**config.mk**
```make
export PLATFORM = ihp-sg13g2
export DESIGN_NAME = hall_sequence_generator_flat
export DESIGN_NICKNAME = d
export VERILOG_FILES = /design/src/rtl/hall_sequence_generator_if.sv /design/src/rtl/hall_sequence_generator.sv /design/src/flat_wrapper.sv
export SDC_FILE = /design/constraint.sdc
export NUM_CORES = 1
export LEC_CHECK = 0
export ABC_AREA = 1
export BUFFER_PORTS_ARGS = -buffer_cell sg13g2_buf_2
export CAP_MARGIN = 15
export CORE_ASPECT_RATIO = 0.5
export CORE_UTILIZATION = 39
export DETAILED_ROUTE_END_ITERATION = 10
export PLACE_DENSITY = 0.57
export SLEW_MARGIN = 10
export SYNTH_ARGS = -nofsm -noshare
export SYNTH_HDL_FRONTEND = slang
export SYNTH_SLANG_ARGS = --single-unit
```
**constraint.sdc**
```tcl
create_clock -name CLK -period 2.85 [get_ports CLK]
set_input_delay 0.285 -clock CLK [delete_from_list [all_inputs] [get_ports CLK]]
set_output_delay 0.285 -clock CLK [all_outputs]
set_load 0.02 [all_outputs]
```
**src/rtl/hall_sequence_generator_if.sv**
```systemverilog
// Control and sensor-side signals of the Hall sequence generator, grouped so that
// a controller (master) drives the run controls and observes the emulated sensor lines.
interface hall_sequence_generator_if #(
  parameter int PW = 16
);
  logic          EN;
  logic          DIR;
  logic [PW-1:0] PERIOD;
  logic [2:0]    H;
  logic          STEP;
  logic          REV;
  logic [7:0]    STEPS;

  modport master (output EN, DIR, PERIOD, input H, STEP, REV, STEPS);
  modport slave  (input EN, DIR, PERIOD, output H, STEP, REV, STEPS);
endinterface

```
**src/rtl/hall_sequence_generator.sv**
```systemverilog
// Emulates three-phase Hall sensor outputs: a prescaled timebase paces a step counter
// that walks a six-state Gray sequence forward or backward at a programmable rate.
module hall_sequence_generator #(
  parameter int PRESCALE = 50,
  parameter int PW       = 16
) (
  input logic                      CLK,
  input logic                      RST,
  hall_sequence_generator_if.slave bus
);

  localparam int CW = (PRESCALE > 2) ? $clog2(PRESCALE) : 1;
  localparam logic [CW-1:0] PRESCALE_M1 = CW'(PRESCALE - 1);

  // The state encoding is the Hall code itself, so H comes straight off the flops.
  typedef enum logic [2:0] {
    S0 = 3'b001,
    S1 = 3'b011,
    S2 = 3'b010,
    S3 = 3'b110,
    S4 = 3'b100,
    S5 = 3'b101
  } hall_state_e;

  hall_state_e   state_q, state_d;
  logic [CW-1:0] presc_q, presc_d;
  logic [PW-1:0] cnt_q, cnt_d;
  logic [PW-1:0] per_q, per_d;
  logic          dir_q, dir_d;
  logic          en_q, en_d;
  logic          step_q, step_d;
  logic          rev_q, rev_d;
  logic [7:0]    steps_q, steps_d;
  logic          tick;

  function automatic hall_state_e next_state(hall_state_e s, logic reverse);
    case (s)
      S0:      return reverse ? S5 : S1;
      S1:      return reverse ? S0 : S2;
      S2:      return reverse ? S1 : S3;
      S3:      return reverse ? S2 : S4;
      S4:      return reverse ? S3 : S5;
      S5:      return reverse ? S4 : S0;
      default: return S0;
    endcase
  endfunction

  // NOTE: every signal assigned here gets a default first, so no path can leave
  // one unassigned and infer a latch.
  always_comb begin
    state_d = state_q;
    presc_d = presc_q;
    cnt_d   = cnt_q;
    per_d   = per_q;
    dir_d   = dir_q;
    en_d    = bus.EN;
    steps_d = steps_q;
    step_d  = 1'b0;
    rev_d   = 1'b0;
    tick    = 1'b0;

    if (!bus.EN) begin
      presc_d = '0;
      cnt_d   = '0;
    end else if (!en_q) begin
      // Enabling edge only captures the run settings; the timebase starts from zero.
      per_d   = bus.PERIOD;
      dir_d   = bus.DIR;
      presc_d = '0;
      cnt_d   = '0;
    end else begin
      tick    = (presc_q == PRESCALE_M1);
      presc_d = tick ? '0 : presc_q + CW'(1);
      if (tick) begin
        if (per_q == '0) begin
          // Stopped: keep polling PERIOD once per tick until it becomes nonzero.
          per_d = bus.PERIOD;
          cnt_d = '0;
        end else if (cnt_q == per_q - PW'(1)) begin
          cnt_d   = '0;
          per_d   = bus.PERIOD;
          dir_d   = bus.DIR;
          state_d = next_state(state_q, dir_q);
          steps_d = steps_q + 8'd1;
          step_d  = 1'b1;
          rev_d   = (state_d == S0);
        end else begin
          cnt_d = cnt_q + PW'(1);
        end
      end
    end
  end

  // NOTE: state registers use non-blocking assignments so every flop samples the
  // pre-edge values regardless of statement order.
  always_ff @(posedge CLK or negedge RST) begin
    if (!RST) begin
      state_q <= S0;
      presc_q <= '0;
      cnt_q   <= '0;
      per_q   <= '0;
      dir_q   <= 1'b0;
      en_q    <= 1'b0;
      step_q  <= 1'b0;
      rev_q   <= 1'b0;
      steps_q <= '0;
    end else begin
      state_q <= state_d;
      presc_q <= presc_d;
      cnt_q   <= cnt_d;
      per_q   <= per_d;
      dir_q   <= dir_d;
      en_q    <= en_d;
      step_q  <= step_d;
      rev_q   <= rev_d;
      steps_q <= steps_d;
    end
  end

  assign bus.H     = state_q;
  assign bus.STEP  = step_q;
  assign bus.REV   = rev_q;
  assign bus.STEPS = steps_q;

endmodule
```
**src/flat_wrapper.sv**
```systemverilog
// flat-port wrapper written by rule: the top's interface ports become plain ports
module hall_sequence_generator_flat 
#(
  parameter int PRESCALE = 50,
  parameter int PW       = 16
)
  (CLK, RST, bus_EN, bus_DIR, bus_PERIOD, bus_H, bus_STEP, bus_REV, bus_STEPS);
  hall_sequence_generator_if #(.PW(PW)) bus_i ();
  input logic CLK;
  input logic RST;
  input wire logic [$bits(bus_i.EN)-1:0] bus_EN;
  input wire logic [$bits(bus_i.DIR)-1:0] bus_DIR;
  input wire logic [$bits(bus_i.PERIOD)-1:0] bus_PERIOD;
  output wire logic [$bits(bus_i.H)-1:0] bus_H;
  output wire logic [$bits(bus_i.STEP)-1:0] bus_STEP;
  output wire logic [$bits(bus_i.REV)-1:0] bus_REV;
  output wire logic [$bits(bus_i.STEPS)-1:0] bus_STEPS;
  assign bus_i.EN = bus_EN;
  assign bus_i.DIR = bus_DIR;
  assign bus_i.PERIOD = bus_PERIOD;
  assign bus_H = bus_i.H;
  assign bus_STEP = bus_i.STEP;
  assign bus_REV = bus_i.REV;
  assign bus_STEPS = bus_i.STEPS;
  hall_sequence_generator #(.PRESCALE(PRESCALE), .PW(PW)) u_core (.CLK(CLK), .RST(RST), .bus(bus_i));
endmodule
```
**ihp-sg13g2_excerpts/config.mk**
```make
# Excerpt of ihp-sg13g2/config.mk
# A value set with ?= is a default, which the design's own settings replace.
export DONT_USE_CELLS += \
sg13g2_lgcp_1 \
sg13g2_sighold \
sg13g2_slgcp_1 \
sg13g2_dfrbp_2
export CORE_MARGIN ?= 17.5
export PLACE_DENSITY ?= 0.65
export MIN_ROUTING_LAYER    ?= Metal2
export MAX_ROUTING_LAYER    ?= Metal5
```
**ihp-sg13g2_excerpts/tech.lef**
```lef
# Excerpt of ihp-sg13g2/lef/sg13g2_tech.lef
LAYER Metal2
  TYPE ROUTING ;
  DIRECTION VERTICAL ;
  PITCH 0.48 ;
  WIDTH 0.20 ;
END Metal2
LAYER Metal3
  TYPE ROUTING ;
  DIRECTION HORIZONTAL ;
  PITCH 0.42 ;
  WIDTH 0.20 ;
END Metal3
LAYER Metal4
  TYPE ROUTING ;
  DIRECTION VERTICAL ;
  PITCH 0.48 ;
  WIDTH 0.20 ;
END Metal4
LAYER Metal5
  TYPE ROUTING ;
  DIRECTION HORIZONTAL ;
  PITCH 0.42 ;
  WIDTH 0.20 ;
END Metal5
# Excerpt of ihp-sg13g2/lef/sg13g2_stdcell.lef
SITE CoreSite
  CLASS CORE ;
  SIZE 0.48 BY 3.78 ;
END CoreSite
```
**ihp-sg13g2_excerpts/setRC.tcl**
```tcl
# Excerpt of ihp-sg13g2/setRC.tcl
# Resistance in kohm and capacitance in pF, per um of wire. Final timing uses extracted values instead.
set_layer_rc -layer Metal2 -resistance 2.53519E-03 -capacitance 1.69121E-04
set_layer_rc -layer Metal3 -resistance 1.54329E-03 -capacitance 1.82832E-04
set_layer_rc -layer Metal4 -resistance 6.31424E-04 -capacitance 1.66454E-04
set_layer_rc -layer Metal5 -resistance 6.84051E-04 -capacitance 8.57431E-05
set_wire_rc -signal -resistance 2.07259E-03 -capacitance 1.73072E-04
set_wire_rc -clock -resistance 2.48603E-03 -capacitance 1.44812E-04
```
**ihp-sg13g2_excerpts/cells.lib**
```liberty
/* Excerpt of the cell library that the flow read, with its values unchanged. Cells: for some kinds
   of gate, the type with the most total area after synthesis (run 1). Some cells of the worst setup
   path after synthesis (run 1) are included. Delay tables are given for some arcs of that path, cut
   to the rows and columns near its slews and loads. Of an arc's conditions, only those that set its
   delay on the path are kept. Further tables are examples, with their first few index points only.
   Everything else is left out. */
/* ihp-sg13g2/lib/sg13g2_stdcell_typ_1p20V_25C.lib */
library (sg13g2_stdcell_typ_1p20V_25C) {
  delay_model : table_lookup;
  capacitive_load_unit (1,pf);
  leakage_power_unit : "1pW";
  time_unit : "1ns";
  voltage_unit : "1V";
  input_threshold_pct_fall : 50;
  input_threshold_pct_rise : 50;
  nom_temperature : 25;
  nom_voltage : 1.2;
  output_threshold_pct_fall : 50;
  output_threshold_pct_rise : 50;
  slew_lower_threshold_pct_fall : 20;
  slew_lower_threshold_pct_rise : 20;
  slew_upper_threshold_pct_fall : 80;
  slew_upper_threshold_pct_rise : 80;
  operating_conditions (sg13g2_stdcell_typ_1p20V_25C) {
    process : 1;
    temperature : 25;
    voltage : 1.2;
  }
  power_lut_template (POWER_7x7ds1) {
    variable_1 : input_transition_time;
    variable_2 : total_output_net_capacitance;
  }
  lu_table_template (TIMING_DELAY_7x7ds1) {
    variable_1 : input_net_transition;
    variable_2 : total_output_net_capacitance;
  }
  power_lut_template (passive_POWER_7x1ds1) {
    variable_1 : input_transition_time;
  }
  cell (sg13g2_a21oi_2) {
    area : 14.5152;
    pin (Y) {
      direction : "output";
      function : "!((A1*A2)+B1)";
      max_capacitance : 0.6;
      timing () {
        related_pin : "B1";
        timing_sense : negative_unate;
        timing_type : combinational;
        when : "(A1 * !A2)";
        cell_fall (TIMING_DELAY_7x7ds1) {
          index_1 ("0.0186, 0.0966");
          index_2 ("0.001, 0.0468");
          values ( \
            "0.0200406, 0.0739098", \
            "0.0394624, 0.119988" \
          );
        }
      }
    }
    pin (A1) {
      direction : "input";
      capacitance : 0.00581304;
    }
    pin (A2) {
      direction : "input";
      capacitance : 0.00608028;
    }
    pin (B1) {
      direction : "input";
      capacitance : 0.00564011;
    }
  }
  cell (sg13g2_buf_8) {
    area : 23.5872;
    pin (X) {
      direction : "output";
      function : "A";
      max_capacitance : 2.4;
      timing () {
        related_pin : "A";
        timing_sense : positive_unate;
        timing_type : combinational;
        cell_fall (TIMING_DELAY_7x7ds1) {
          index_1 ("0.0186, 0.0966, 0.174");
          index_2 ("0.001, 0.1872, 0.312");
          values ( \
            "0.0630408, 0.128584, 0.164302", \
            "0.100198, 0.166951, 0.202729", \
            "0.124937, 0.193854, 0.229647" \
          );
        }
      }
    }
    pin (A) {
      direction : "input";
      capacitance : 0.00856578;
    }
  }
  cell (sg13g2_dfrbpq_1) {
    area : 48.9888;
    cell_leakage_power : 510.516;
    pin (Q) {
      direction : "output";
      function : "IQ";
      max_capacitance : 0.3;
      timing () {
        related_pin : "CLK";
        timing_sense : non_unate;
        timing_type : rising_edge;
        cell_fall (TIMING_DELAY_7x7ds1) {
          index_1 ("0.0186, 0.0966");
          index_2 ("0.001, 0.0234, 0.039");
          values ( \
            "0.154285, 0.209118, 0.243731", \
            "0.191894, 0.246853, 0.281603" \
          );
        }
      }
    }
    pin (CLK) {
      direction : "input";
      capacitance : 0.00276968;
      internal_power () {
        rise_power (passive_POWER_7x1ds1) {
          index_1 ("0.0186, 0.0966");
          values ( \
            "0.0110468, 0.0106605" \
          );
        }
      }
    }
    pin (D) {
      direction : "input";
      capacitance : 0.00141962;
    }
    pin (RESET_B) {
      direction : "input";
      capacitance : 0.00508666;
    }
    ff (IQ,IQN) {
      clear : "RESET_B'";
      clocked_on : "CLK";
      next_state : "D";
    }
  }
  cell (sg13g2_nand2_1) {
    area : 7.2576;
    cell_leakage_power : 81.2456;
    pin (Y) {
      direction : "output";
      function : "!(A*B)";
      max_capacitance : 0.3;
      timing () {
        related_pin : "A";
        timing_sense : negative_unate;
        timing_type : combinational;
        cell_rise (TIMING_DELAY_7x7ds1) {
          index_1 ("0.0186, 0.0966, 0.174");
          index_2 ("0.001, 0.0234");
          values ( \
            "0.022718, 0.0868603", \
            "0.0437056, 0.129513", \
            "0.0541793, 0.163308" \
          );
        }
      }
      internal_power () {
        related_pin : "B";
        rise_power (POWER_7x7ds1) {
          index_1 ("0.0186, 0.0966, 0.174");
          index_2 ("0.001, 0.0234");
          values ( \
            "0.00191815, 0.00206323", \
            "0.00176814, 0.00192937", \
            "0.00188254, 0.00186873" \
          );
        }
      }
    }
    pin (A) {
      direction : "input";
      capacitance : 0.00288593;
    }
    pin (B) {
      direction : "input";
      capacitance : 0.00297812;
    }
  }
  cell (sg13g2_nand4_1) {
    area : 10.8864;
    pin (Y) {
      direction : "output";
      function : "!(A*B*C*D)";
      max_capacitance : 0.3;
      timing () {
        related_pin : "A";
        timing_sense : negative_unate;
        timing_type : combinational;
        cell_fall (TIMING_DELAY_7x7ds1) {
          index_1 ("0.0186, 0.0966, 0.174");
          index_2 ("0.001, 0.0234, 0.039");
          values ( \
            "0.0571422, 0.23621, 0.358715", \
            "0.0832838, 0.269501, 0.392465", \
            "0.101703, 0.302745, 0.426483" \
          );
        }
      }
    }
    pin (A) {
      direction : "input";
      capacitance : 0.00287103;
    }
    pin (B) {
      direction : "input";
      capacitance : 0.00301034;
    }
    pin (C) {
      direction : "input";
      capacitance : 0.00302907;
    }
    pin (D) {
      direction : "input";
      capacitance : 0.00299934;
    }
  }
  cell (sg13g2_nor2_2) {
    area : 10.8864;
    pin (Y) {
      direction : "output";
      function : "!(A+B)";
      max_capacitance : 0.3;
      timing () {
        related_pin : "B";
        timing_sense : negative_unate;
        timing_type : combinational;
        cell_rise (TIMING_DELAY_7x7ds1) {
          index_1 ("0.0186, 0.0966, 0.174");
          index_2 ("0.001, 0.0234");
          values ( \
            "0.0310609, 0.0993172", \
            "0.0515849, 0.133242", \
            "0.062146, 0.161613" \
          );
        }
      }
    }
    pin (A) {
      direction : "input";
      capacitance : 0.00580332;
    }
    pin (B) {
      direction : "input";
      capacitance : 0.00560432;
    }
  }
  cell (sg13g2_xnor2_1) {
    area : 14.5152;
    cell_leakage_power : 194.767;
    pin (Y) {
      direction : "output";
      function : "!(A^B)";
      max_capacitance : 0.3;
    }
    pin (A) {
      direction : "input";
      capacitance : 0.00562179;
    }
    pin (B) {
      direction : "input";
      capacitance : 0.00508831;
    }
  }
}
```
After elaboration in Yosys (flattened, before gate mapping)
Index checks and enable logic that the tools add are counted.
Widths: inputs -> output; s select.
- register bits: 53
- latch bits: 0
- memory bits (writable): 0
- bits in read-only memories: 0
- bits of input ports: 20
- output and inout port bits: 13
- memories: 0
- $add $sub $neg: 4
- $mul: 0
- divide/modulo/power cells: 0
- magnitude comparators: 0
- equality and inequality tests: 14
- shifts and indexed selects: 0
- mux-type cells: 38
- bitwise operators: 1
- reductions and logical operators: 4
- operators with widths (operator ; count):
    $mux 16 ; 9
    $mux 3 ; 9
    $mux 6 ; 3
    $pmux 3 s6 ; 1
    $add 16x1->16 const B ; 1
    $eq 16x16->1 ; 1
    $logic_not 16->1 ; 1
    $sub 16x1->16 const B ; 1
    $mux 1 ; 14
    $eq 3x3->1 const B ; 3
    $add 8x1->8 const B ; 1
    $add 6x1->6 const B ; 1
    $eq 3x1->1 const B ; 2
    $eq 3x2->1 const B ; 2
    $eq 6x6->1 const B ; 1
    $ne 2x2->1 const B ; 3
    $ne 3x3->1 const B ; 2
    $reduce_and 5->1 ; 1
    $mux 2 ; 2
    $reduce_and 4->1 ; 1
    $reduce_and 3->1 ; 1
    $not 1->1 ; 1

Depth between registers and ports, before layout
Gate-level depths: netlist (run 1).
- depth after elaboration: 13
- mapped depth: 22

Least setup slack after synthesis (run 1)
OpenSTA, ideal clock, no wires.
- kind: flip-flop to flip-flop
- from: reg u_core.per_q[1]
- to: reg u_core.per_q[5]
- data arrival time: 1.768 ns
- required time: 2.728 ns
- slack: 0.959 ns
- cell stages (with the launch flop): 18
- path buffers: 1
- period minus slack after synthesis: 1.891 ns
- path through: dfrbpq_1 nor2_2 nand4_1 nor3_2 nand4_1 nor3_2 nand3_1 nor2_2 nand2_2 nand2_1 nand2_2 nand2_1 nand3_1 nand2_2 nand2_2 buf_8 nor2_2 a21oi_2
- word-level cells in the longest chain between the ends: 4
- RTL lines (item ; RTL line ; RTL):
    start: declaration ; hall_sequence_generator.sv:28 ; logic [PW-1:0] per_q, per_d;
    start signal: assignment ; hall_sequence_generator.sv:111 ; per_q <= per_d;
    $sub 16x1->16 or $logic_not 16->1 (tied branches) ; hall_sequence_generator.sv:79, hall_sequence_generator.sv:75 ;
    $eq 16x16->1 or $mux 16 (tied branches) ; hall_sequence_generator.sv:79, hall_sequence_generator.sv:75 ;
    $ne 3x3->1 (no line) or $mux 16 (tied branches) ; -- ;
    $reduce_and 3->1 (no line) or $mux 16 (tied branches) ; -- ;
Parallel ways exist; a longest one is shown, timed or not. The select of a mux whose other input is x is not followed.
A chain may end at the register's enable or synchronous reset.

Worst setup path after layout (run 1)
- from: reg u_core.per_q[1]
- to: reg u_core.per_q[14]
Same word-level chain as after synthesis.

Use of the excerpt's cells after synthesis (run 1)
- instances and area (cell ; count ; area of all instances (um^2)):
    dfrbpq_1 ; 53 ; 2596.4
    nand2_1 ; 89 ; 645.9
    xnor2_1 ; 25 ; 362.9
    nor2_2 ; 14 ; 152.4
    buf_8 ; 4 ; 94.3
    nand4_1 ; 6 ; 65.3
    a21oi_2 ; 4 ; 58.1
    other types (15) ; 163 ; 1331.8
    all cells ; 358 ; 5307.1

Slew, load and delay along the worst setup path after synthesis (run 1)
OpenSTA, ideal clock, no wires.
- kind: flip-flop to flip-flop
- launch clock arrival: 0.0000 ns
- arc by arc (cell ; timing arc ; transitions ; input transition (ns) ; fanout ; load (pF) ; arc delay (ns)):
    dfrbpq_1 ; CLK->Q ; rise->fall ; 0.0000 ; 4 ; 0.0176 ; 0.1859
    nor2_2 ; A->Y ; fall->rise ; 0.0620 ; 3 ; 0.0088 ; 0.0769
    nand4_1 ; A->Y ; rise->fall ; 0.0609 ; 3 ; 0.0111 ; 0.1538
    nor3_2 ; C->Y ; fall->rise ; 0.1596 ; 3 ; 0.0088 ; 0.1195
    nand4_1 ; A->Y ; rise->fall ; 0.1105 ; 4 ; 0.0162 ; 0.2145
    nor3_2 ; C->Y ; fall->rise ; 0.2147 ; 3 ; 0.0088 ; 0.1300
    nand3_1 ; A->Y ; rise->fall ; 0.1185 ; 3 ; 0.0112 ; 0.1434
    nor2_2 ; B->Y ; fall->rise ; 0.1269 ; 2 ; 0.0087 ; 0.0861
    nand2_2 ; A->Y ; rise->fall ; 0.0715 ; 3 ; 0.0086 ; 0.0610
    nand2_1 ; A->Y ; fall->rise ; 0.0470 ; 1 ; 0.0057 ; 0.0454
    nand2_2 ; A->Y ; rise->fall ; 0.0424 ; 1 ; 0.0028 ; 0.0384
    nand2_1 ; A->Y ; fall->rise ; 0.0261 ; 2 ; 0.0062 ; 0.0401
    nand3_1 ; C->Y ; rise->fall ; 0.0447 ; 2 ; 0.0083 ; 0.1108
    nand2_2 ; A->Y ; fall->rise ; 0.0977 ; 2 ; 0.0088 ; 0.0546
    nand2_2 ; A->Y ; rise->fall ; 0.0432 ; 5 ; 0.0310 ; 0.1045
    buf_8 ; A->X ; fall->fall ; 0.1125 ; 10 ; 0.0546 ; 0.1246
    nor2_2 ; B->Y ; fall->rise ; 0.0386 ; 1 ; 0.0058 ; 0.0516
    a21oi_2 ; B1->Y ; rise->fall ; 0.0454 ; 1 ; 0.0014 ; 0.0273
- data arrival time: 1.7685 ns
- required time: 2.7278 ns
- slack: 0.9593 ns

==> results of run 1 <==
-- state kept, by name, indices dropped and copies added, names as in the netlist --
name / cells
u_core.dir_q: 1
u_core.cnt_q: 16
u_core.per_q: 16
u_core.en_q: 1
u_core.bus.STEPS: 8
u_core.bus.H: 3
u_core.presc_q: 6
u_core.bus.REV: 1
u_core.bus.STEP: 1
-- synth_stat cells, drive strengths merged --
cell type	n
nand3	17
nand2	95
xor2	6
dfrbpq	53
nand2b	3
a21oi	23
o21ai	6
nor3	9
xnor2	25
nor2b	12
nor2	59
inv	38
buf	6
nand4	6
-- final timing paths --
kind | startpoint | end | slack, ns | cells past startpoint
worst max-delay path | u_core.per_q[1] | u_core.per_q[14] | 0.46 | 18
worst min-delay path | bus_EN | u_core.en_q | 0.22 | 1
worst max register to register | u_core.per_q[1] | u_core.per_q[14] | 0.46 | 18
worst min register to register | u_core.presc_q[0] | u_core.presc_q[0] | 0.30 | 1
max in group asynchronous | RST | u_core.dir_q | 1.78 | 4
min in group asynchronous | RST | u_core.per_q[0] | 0.31 | 1
-- report_power, final --
group	switching (mW)	internal, mW	total, mW
registers	0.0254	1.06	1.08
logic	0.0881	0.0612	0.149
clock network	0.179	0.236	0.415
-- layout make-up --
type / instances / area share
multi-input combinational: 261 / 0.409
clock buffer: 9 / 0.0364
clock inverter: 3 / 0.00280
sequential: 53 / 0.446
inverter: 38 / 0.0364
timing repair buffer: 48 / 0.0698
-- worst max-delay path: stages (launching register included) --
cell and delay (ns):
sg13g2_dfrbpq_1 0.21, sg13g2_nor2_2 0.09, sg13g2_nand4_1 0.20, sg13g2_nor3_2 0.14, sg13g2_nand4_1 0.25, sg13g2_nor3_2 0.17
sg13g2_nand3_1 0.17, sg13g2_nor2_2 0.11, sg13g2_nand2_2 0.07, sg13g2_nand2_1 0.06, sg13g2_nand2_2 0.04, sg13g2_nand2_1 0.05
sg13g2_nand3_1 0.12, sg13g2_nand2_2 0.06, sg13g2_nand2_2 0.11, sg13g2_buf_1 0.16, sg13g2_buf_1 0.16, sg13g2_nor2_2 0.07
sg13g2_a21oi_2 0.03
-- layer usage --
layer / vias to the layer above / global-route usage / wire length, um
Metal1: 1267 / - / -
Metal2: 1005 / 0.112 / 4080
Metal3: 6 / 0.0904 / 4090
Metal4: 0 / 0 / 12
Metal5: - / 0 / 0
-- through the flow --
step | instances | total power, mW | area (um2)
global route | 412 | 1.71 | 5820
finish | 412 | 1.65 | 5820
CTS | 412 | 1.66 | 5820
global placement | 400 | 1.24 | 5600
detailed placement | 400 | 1.24 | 5600
floorplan | 358 | 1.20 | 5310
-- cells by family (layout without fill, tap and decap cells) --
kind of cell,after synthesis,count (layout),share of synthesized area
buffers and inverters,44,98,0.0622
XOR/XNOR,31,31,0.0848
AO/OA/AOI/OAI,29,29,0.0537
AND/OR/NAND/NOR,201,201,0.310
flip-flops,53,53,0.489
==> results.txt, run 1 <==
The run finished with clean final reports. The insertion delay of the later-clocked pin in the worst-skew pair is 0.18 ns. The fraction of synthesized cell area taken by the top area cell type is 0.489. The iteration count of the initial detailed-routing pass came out at 4. The worst clock skew is 0.00492 ns. The arrival time at the worst endpoint came out at 2.44 ns. The cell type with the largest total area after synthesis is sg13g2_dfrbpq_1. Entering global routing, the biggest net connects 9 pins.

The count of hold-fix buffers inserted at cts came out at 0. The total routing resource utilization after global routing is 0.0501. Of the available clock period, the critical path in the final layout requires 0.838. Counting distinct cell types in the post-synthesis netlist gives 22.

The initial antenna violation count came out at 0. TritonCTS built the clock tree. 0 antenna diodes ended up in the layout.

After technology mapping, the gate count stands at 358. In this run the vertical extent of the chip is 117 um. In this run the power density over the cells is 283 mW/mm2.

The number of vias per cell after detailed routing came out at 5.53. The number of warnings printed during yosys synthesis came out at 1. Summing all flip-flop and latch instances after layout gives 0.00260 mm2. The max-cap check violation count is 0. The number of resized instances in the post-cts repair step is 0. STA classifies the critical path endpoint as a register. The flow inserted 0 tap cells. Input and output buffers added on the ports amount to 32. CTS placed an instance of sg13g2_buf_8 at the clock tree root.

The total routed wirelength is 8180 um. The worst setup path is of the reg -> reg kind. The clock slew at the register clock pins of the worst setup and hold paths is 0.03 ns. IR analysis of the VDD net gives a maximum drop of 2.46 mV. The peak clock frequency supported by timing came out at 419 MHz. The placeable core region came out at 0.0131 mm2. The worst-path maximum fanout came out at 7. Summing over every cut layer, the via total after detailed routing is 2278. The worst slew margin relative to its limit came out at 0.900. The total number of clock tree sinks is 53. The register bit count reported by yosys is 53. The number of filler cells placed in the layout is 793. Sorting the synthesized cells by area gives the leading types as sg13g2_dfrbpq_1 49%, sg13g2_nand2_1 12%, sg13g2_xnor2_1 6.8%.

The max-slew violation total from the final report was 0. The row count is 21. The wire length of the first global-routing pass came out at 13800 um. The final weighted congestion in routability-driven placement came out at 0.492.

The post-synth design cell area is 0.00531 mm2. Setup violations remaining at the end of the flow were counted as 0. The number of design rule violations left after detail routing is 0. Leaving out fill and tap cells, the most frequent cells in the layout are 89 x sg13g2_nand2_1, 53 x sg13g2_dfrbpq_1, 45 x sg13g2_nor2_1. The final number of hold-violating endpoints came out at 0. For this run the aggregate overflow at the end of global routing stands at 0.

The initial detailed-routing violation count is 125. Hold timing on the final database bottoms out at a slack of 0.222 ns. The max-fanout violation count is 0.

The total CTS buffers came out at 9. Measured along the x axis, the die boundary spans 200 um. Counting along the longest clock path gives a buffer depth of 2. After layout, the worst setup slack is 0.462 ns. For the final routed database, the setup TNS stands at 0 ns. For this configuration, the core starts out at a cell density of 0.406. The total half-perimeter wirelength after legalization and detailed placement is 6490 um. The via count of the first global-routing pass is 2451. STA classifies the critical path startpoint as a register. The required time at the endpoint of the critical path came out at 2.91 ns. In the final layout, the share of cells above drive strength 1 is 0.172. The per-instance average area after synthesis is 14.8 um2.

The number of top-level pins is 33. The synthesis-to-layout area growth came out at 9.74%. The count of nets after finishing is 431. In this run the worst hold path is classified as in -> reg. The total die area is 0.0235 mm2. The number of H-tree levels came out at 3. Leaving out fill and tap cells, the most frequent cell in the layout is sg13g2_nand2_1. Once detail routing completed, the nets flagged for antenna violations numbered 0. Timing analysis after detailed placement gives a worst setup slack of 0.477 ns. Buffers added to address setup during post-CTS repair amount to 0.

The minimum period implied by the final worst setup slack is 2.39 ns. Measured on the finished design, the core utilization comes to 0.446. The total nets after synthesis is 378.

Setup repair after global routing left no endpoint under its margin. Summed over all cells, the static leakage comes to 478 nW. The area of combinational cells with multiple inputs is 0.00238 mm2. The wire length per cell is 19.8 um. The slew at the pin closest to its max-slew limit came out at 0.250 ns. The proportion of synthesized chip area in sequential cells came out at 0.489.
No activity file was read; power rests on OpenSTA's default activity.
==> inputs of run 2 (changes only) <==
--- a/config.mk
+++ b/config.mk
@@ -11,7 +11,7 @@
 export CORE_ASPECT_RATIO = 0.5
 export CORE_UTILIZATION = 39
 export DETAILED_ROUTE_END_ITERATION = 10
-export PLACE_DENSITY = 0.57
+export PLACE_DENSITY = 0.59
 export SLEW_MARGIN = 10
 export SYNTH_ARGS = -nofsm -noshare
 export SYNTH_HDL_FRONTEND = slang
==> constraint.sdc (replaced) <==
create_clock -name CLK -period 2.1 [get_ports CLK]
set_input_delay 0.21 -clock CLK [delete_from_list [all_inputs] [get_ports CLK]]
set_output_delay 0.21 -clock CLK [all_outputs]
set_load 0.02 [all_outputs]
==> results.txt, run 2 (synthesis gave the netlist of run 1 again) <==
The run finished with clean final reports. The synthesis-to-layout area growth came out at 19.0%. The power per unit of standard cell area came out at 359 mW/mm2. The max-cap check violation count came out at 0. The number of buffers on the longest clock path came out at 2. The total die area is 0.0235 mm2.

The origin of the worst min-delay path is bus_EN. The maximum number of pins on one net before global-route repair is 9. The startpoint identified for the worst register-to-register timing path is u_core.per_q[0].

In this run the register-to-register setup slack is 0.10 ns. At the pin with the least slew margin, the transition time is 0.266 ns. The final number of hold-violating endpoints came out at 0. The number of buffers inserted by port buffering is 32. The Metal2 track demand over resource is 0.109.

From bottom edge to top edge, the die measures 117 um. The via count of the first global-routing pass came out at 2454. Setup repair after global routing could not meet its margin everywhere. In this run the clock root is driven by a sg13g2_buf_8. The total routed wirelength came out at 8510 um. The filler-free cell count of the finished design came out at 429. The type of the worst min-delay path is in -> reg.

The iteration count of the initial detailed-routing pass came out at 4. The total half-perimeter wirelength after legalization and detailed placement is 6440 um. The overall overflow remaining after global route is 0.

The arrival time at the worst endpoint came out at 2.04 ns. The initial antenna violation count is 0. The starting utilization of the core area is 0.406. For this run, global-route usage on Metal4 was measured as 0. The number of vias per cell after detailed routing is 5.39. The library cells used most frequently in the layout, excluding fill and tap cells, are 76 x sg13g2_nand2_1, 52 x sg13g2_dfrbpq_1, 40 x sg13g2_nor2_1. Routability-driven placement finished with a final weighted congestion of 0.483. The number of well taps is 0. The worst register-to-register path ends at u_core.bus.REV. The static leakage is 454 nW.

Dividing the detail-routed wire length by the instance count gives 19.8 um. The remaining antenna violation count after routing is 0. Of the cells placed in the final design, the portion with a size suffix greater than 1 is 0.245. The worst clock skew is 0.00210 ns. The kind of critical path is reg -> reg. The antenna diode instance count is 0.

The count of hold-fix buffers inserted at cts came out at 0. Derived from the worst setup path, the maximum achievable clock frequency is 500 MHz. The worst setup path is launched from a register. The peak supply drop came out at 4.99 mV. The routed design could run at a clock period as short as 2.00 ns. At the end of the flow, the number of nets in the layout was 448. The required time at the endpoint of the critical path came out at 2.15 ns. The row count is 21. The clock slew at the register clock pins of the worst setup and hold paths is 0.03 ns. The insertion delay of the later-clocked pin in the worst-skew pair is 0.18 ns. In this run the tightest slew margin relative to its limit is 0.894. The worst hold path terminates at u_core.en_q. The library cell used most frequently in the layout, excluding fill and tap cells, is sg13g2_nand2_1.

The kind of capture point of the worst setup path is a register. TritonCTS built the clock tree. The number of design rule violations left after detail routing came out at 0.

The max-fanout violation count is 0. The wire length of the first global-routing pass came out at 14100 um. The max-slew violation total from the final report came out at 0. The total number of vias is 2314. The placeable core region is 0.0131 mm2. The count of cells along the worst register-to-register path came out at 18.

After detailed placement, the design holds a cell count of 405. The number of top-level pins is 33. The number of H-tree levels came out at 3. The die extent in x is 200 um.

The final core utilization came out at 0.483. The busiest layer in global routing is Metal2. The total CTS buffers came out at 9. In the global route stage, overall resource usage came out at 0.0515. Setup violations remaining at the end of the flow were counted as 0. The total number of clock tree sinks is 53.

Along the worst path, the maximum fanout reaches 4. Counting instances, the worst hold path has a depth of 1. The detailed router finished its first iteration with 99 violations. The Metal3 usage in global routing came out at 0.0971. In the finished design, the share of the clock period the worst path needs comes to 0.952.
run 2: worst max path at each step:
stage | to | depth (start not counted) | slack [ns] | startpoint
CTS | u_core.bus.STEPS[5] | 18 | 0.03 | u_core.per_q[1]
global placement | u_core.bus.STEPS[5] | 17 | 0.004 | u_core.per_q[1]
floorplan | u_core.per_q[5] | 17 | 0.21 | u_core.per_q[1]
detailed placement | u_core.bus.STEPS[5] | 17 | -0.02 | u_core.per_q[1]
finish | u_core.bus.REV | 18 | 0.10 | u_core.per_q[0]
global route | u_core.bus.STEPS[1] | 18 | -0.12 | u_core.per_q[1]
run 2: repair_timing:
| action | CTS | global route |
|---|---|---|
| cloned | 0 | 0 |
| pin swaps | 3 | 20 |
| resized for setup | 0 | 46 |
| endpoints found under the hold margin | 0 | 0 |
| endpoints found under the setup margin | 8 | 45 |
| setup buffers | 8 | 11 |
run 2: where the power goes:
group	internal (mW)	total, mW	switching, mW
combinational	0.106	0.237	0.130
clock	0.320	0.566	0.246
sequential	1.44	1.47	0.0308
run 2: worst max-delay path, cell delays in order, from the launching register on:
cell and delay, ns:
sg13g2_dfrbpq_1 0.18, sg13g2_nor2_2 0.08, sg13g2_nand4_1 0.17, sg13g2_nor3_2 0.11
sg13g2_nand4_1 0.10, sg13g2_buf_2 0.11, sg13g2_nor3_2 0.12, sg13g2_nand3_1 0.16
sg13g2_nor2_2 0.11, sg13g2_nand2_2 0.08, sg13g2_nand2_2 0.04, sg13g2_nand2_2 0.05
sg13g2_nand2_2 0.04, sg13g2_nand4_1 0.09, sg13g2_buf_2 0.11, sg13g2_inv_2 0.03
sg13g2_nand2_2 0.09, sg13g2_buf_2 0.12, sg13g2_nor3_1 0.08
run 2: metal layers:
metal	routed length [um]	part of all wire
Metal3	4180	0.49
Metal5	0	0
Metal2	4280	0.50
Metal4	44	0.0052
run 2: cell type report:
cell class | instances | area [um2]
Multi-Input combinational cell | 261 | 2450
Timing Repair Buffer | 65 | 820
Sequential cell | 53 | 2600
Clock inverter | 3 | 16.3
Inverter | 38 | 218
Clock buffer | 9 | 212
Fill cell | 792 | 6750
run 2: through the flow:
step	setup TNS (ns)	setup WS [ns]	power (mW)	area [um2]	hold WS, ns
after floorplan	0	0.209	1.62	5310	0.242
after global placement	0	0.00375	1.68	5660	0.280
after detailed placement	-0.124	-0.0244	1.69	5660	0.289
after CTS	0	0.0288	2.26	5950	0.139
after global routing	-2.86	-0.116	2.37	6320	0.130
final	0	0.102	2.27	6320	0.150
==> inputs of run 3 (changes only) <==
--- a/config.mk
+++ b/config.mk
@@ -11,7 +11,8 @@
 export CORE_ASPECT_RATIO = 0.5
 export CORE_UTILIZATION = 39
 export DETAILED_ROUTE_END_ITERATION = 10
-export PLACE_DENSITY = 0.59
+export PLACE_DENSITY = 0.57
+export SETUP_SLACK_MARGIN = 0.2
 export SLEW_MARGIN = 10
 export SYNTH_ARGS = -nofsm -noshare
 export SYNTH_HDL_FRONTEND = slang
==> constraint.sdc (replaced) <==
create_clock -name CLK -period 2.02 [get_ports CLK]
set_input_delay 0.202 -clock CLK [delete_from_list [all_inputs] [get_ports CLK]]
set_output_delay 0.202 -clock CLK [all_outputs]
set_load 0.02 [all_outputs]
==> results.txt, run 3 (synthesis gave the netlist of run 1 again) <==
The worst setup path is launched from a register. The final number of hold-violating endpoints is 0. The number of vias per cell after detailed routing came out at 5.32. The placeable core region is 0.0131 mm2. For this configuration, the core starts out at a cell density of 0.406. Across all register-to-register paths, the minimum setup slack is -0.05 ns. The cell that appears most often on the critical path is sg13g2_nand2_2. The total number of clock tree sinks is 53. After detailed routing, the total wire length is 8870 um. The arrival time at the worst endpoint came out at 2.13 ns. Dividing the final minimum period by the clock period gives 1.02. The insertion delay of the later-clocked pin in the worst-skew pair is 0.18 ns. The total half-perimeter wirelength after legalization and detailed placement is 6660 um. The first global-routing pass estimated 14900 um of wire. The static leakage came out at 447 nW. For this design the ratio of total power to cell area is 365 mW/mm2.

Counting tap cells, the placed design contains a total of 414 instances. After clock tree synthesis, the clock-pin slew on the worst setup and hold paths is 0.03 ns. The Metal2 track demand over resource is 0.122. Dividing the detail-routed wire length by the instance count gives 19.8 um.

The initial detailed-routing violation count came out at 114. In the layout the commonest cells are 64 x sg13g2_nand2_1, 51 x sg13g2_dfrbpq_1, 38 x sg13g2_buf_2. The final core utilization came out at 0.506. The chip height is 117 um. The worst path in the final design needs a cycle of 2.07 ns, including I/O delays and setup.

The total die area is 0.0235 mm2. The kind of capture point of the worst setup path is a register. The most frequent standard cell in the layout excluding fill and tap cells is sg13g2_nand2_1. The worst slew margin relative to its limit is 0.900.

Setup repair after global routing could not meet its margin everywhere. The number of buffers inserted by port buffering came out at 32. The max-slew violation total from the final report is 0. The peak per-stage delay on the critical path came out at 0.19 ns. The slew at the pin closest to its max-slew limit came out at 0.251 ns.

The die extent in x is 200 um. The critical path goes through nor2_2 > nand4_1 > nor3_2 > nand4_1 > buf_2 > nor3_2 > nand3_1 > nor2_2 > nand2_2 > nand2_2 > nand2_2 > nand2_2 > nand4_1 > buf_2 > inv_2 > nand2_2 > inv_4 > buf_16 > nand2_2 > nand2_2. The final setup violation count is 33. Across the VDD grid, the largest voltage drop is 4.67 mV. In this run the clock root is driven by a sg13g2_buf_8. The total number of vias came out at 2380. The maximum number of pins on one net before global-route repair came out at 9. The required time at the endpoint of the critical path is 2.09 ns.

The kind of critical path is reg -> reg. The number of filler cells placed in the layout came out at 747. The checks that failed: setup timing. The slack of the critical path came out at -0.0478 ns. The iteration count of the initial detailed-routing pass is 4.

The number of design rule violations left after detail routing came out at 0. In this run the core area contains 21 standard-cell rows. For this design the top-level I/O count stands at 33.

The peak clock frequency supported by timing came out at 484 MHz. The number of well taps is 0. The final weighted congestion in routability-driven placement came out at 0.485. The Metal3 usage in global routing is 0.0971. The flow ran to the end, but the final reports show violations. The fraction of final layout cells with drive strength greater than 1 is 0.315.

In the global route stage, overall resource usage came out at 0.0544. The max-cap check violation count is 0. Excluding fillers, the count of instances in the completed layout stands at 447. The TritonCTS clock tree is built.

The number of clock buffers added by TritonCTS is 9. In this run the number of H-tree levels came out at 3. The count of hold-fix buffers inserted at cts came out at 0. The worst-path maximum fanout is 8.

The post-route cell area is 0.00661 mm2. In this run the most used layer during global routing was Metal2. The number of buffers on the longest clock path is 2. The via count of the first global-routing pass was 2577. The slowest stage of the critical path is the sg13g2_dfrbpq_2 cell. The antenna diode instance count is 0.

The count of nets after finishing came out at 462. The remaining antenna violation count after routing came out at 0. The area growth from synthesis to layout is 24.6%.

The worst hold path belongs to the class in -> reg. The initial antenna violation count came out at 0. The overall overflow remaining after global route is 0. The routing usage on Metal4 is 0. The worst clock skew is 0.00289 ns.

The total placed instance area came out at 0.00579 mm2. The max-fanout violation count is 0.
run 3: changes by cell type in the layout (fill, tap and decap cells not counted), moves of 3 or more:
cell,delta
sg13g2_nor2_1,-13
sg13g2_buf_1,+11
sg13g2_nand2_2,+12
sg13g2_nor2_2,+13
sg13g2_buf_8,+6
sg13g2_buf_2,+3
sg13g2_nand2_1,-12
run 3: timing repair:
action / in CTS / in global routing
hold endpoints to repair: 0 / 0
setup endpoints to repair: 46 / 46
gates resized for setup: 42 / 21
pin swaps: 11 / 13
setup buffers: 16 / 1
run 3: final cells by class:
class	count	area, um2	area share
flip-flops and latches	53	2600	0.393
multi-input cells	261	2560	0.387
repair buffers	79	980	0.148
clock buffers	13	241	0.0365
inverters	38	218	0.0329
clock inverters	3	16.3	0.00247
run 3: path summary, 6_finish.rpt:
check | startpoint | end | cells after the start
worst max register to register | u_core.per_q[1] | u_core.bus.STEPS[2] | 20
max in group asynchronous | RST | u_core.bus.STEPS[4] | 4
worst min-delay path | bus_EN | u_core.en_q | 1
worst min register to register | u_core.presc_q[0] | u_core.presc_q[0] | 1
worst max-delay path | u_core.per_q[1] | u_core.bus.STEPS[2] | 20
min in group asynchronous | RST | u_core.per_q[0] | 1
run 3: metrics by stage:
step	worst slack [ns]	setup TNS, ns	total power [mW]	hold WS [ns]
3_5_place_dp	-0.0913	-1.56	1.77	0.287
6_report	-0.0478	-0.671	2.41	0.146
2_1_floorplan	0.144	0	1.70	0.234
3_3_place_gp	0.0151	0	1.76	0.283
5_1_grt	-0.233	-8.60	2.52	0.134
4_1_cts	-0.0223	-0.148	2.42	0.138
run 3: critical path: cells and delay by family, from the launching register on:
kind / cells / cell delay, ns
AND/OR/NAND/NOR: 15 / 1.36
flip-flops: 1 / 0.19
buffers and inverters: 5 / 0.39
run 3: where the power goes:
| part | total (mW) | switching [mW] | internal, mW |
|---|---|---|---|
| logic | 0.265 | 0.146 | 0.120 |
| registers | 1.53 | 0.0326 | 1.49 |
| clock network | 0.620 | 0.265 | 0.355 |
| total | 2.41 | 0.444 | 1.97 |
run 3: layer usage:
| metal | share of wire | wire length (um) |
|---|---|---|
| Metal5 | 0 | 0 |
| Metal2 | 0.51 | 4530 |
| Metal4 | 0.0076 | 67 |
| Metal3 | 0.48 | 4270 |
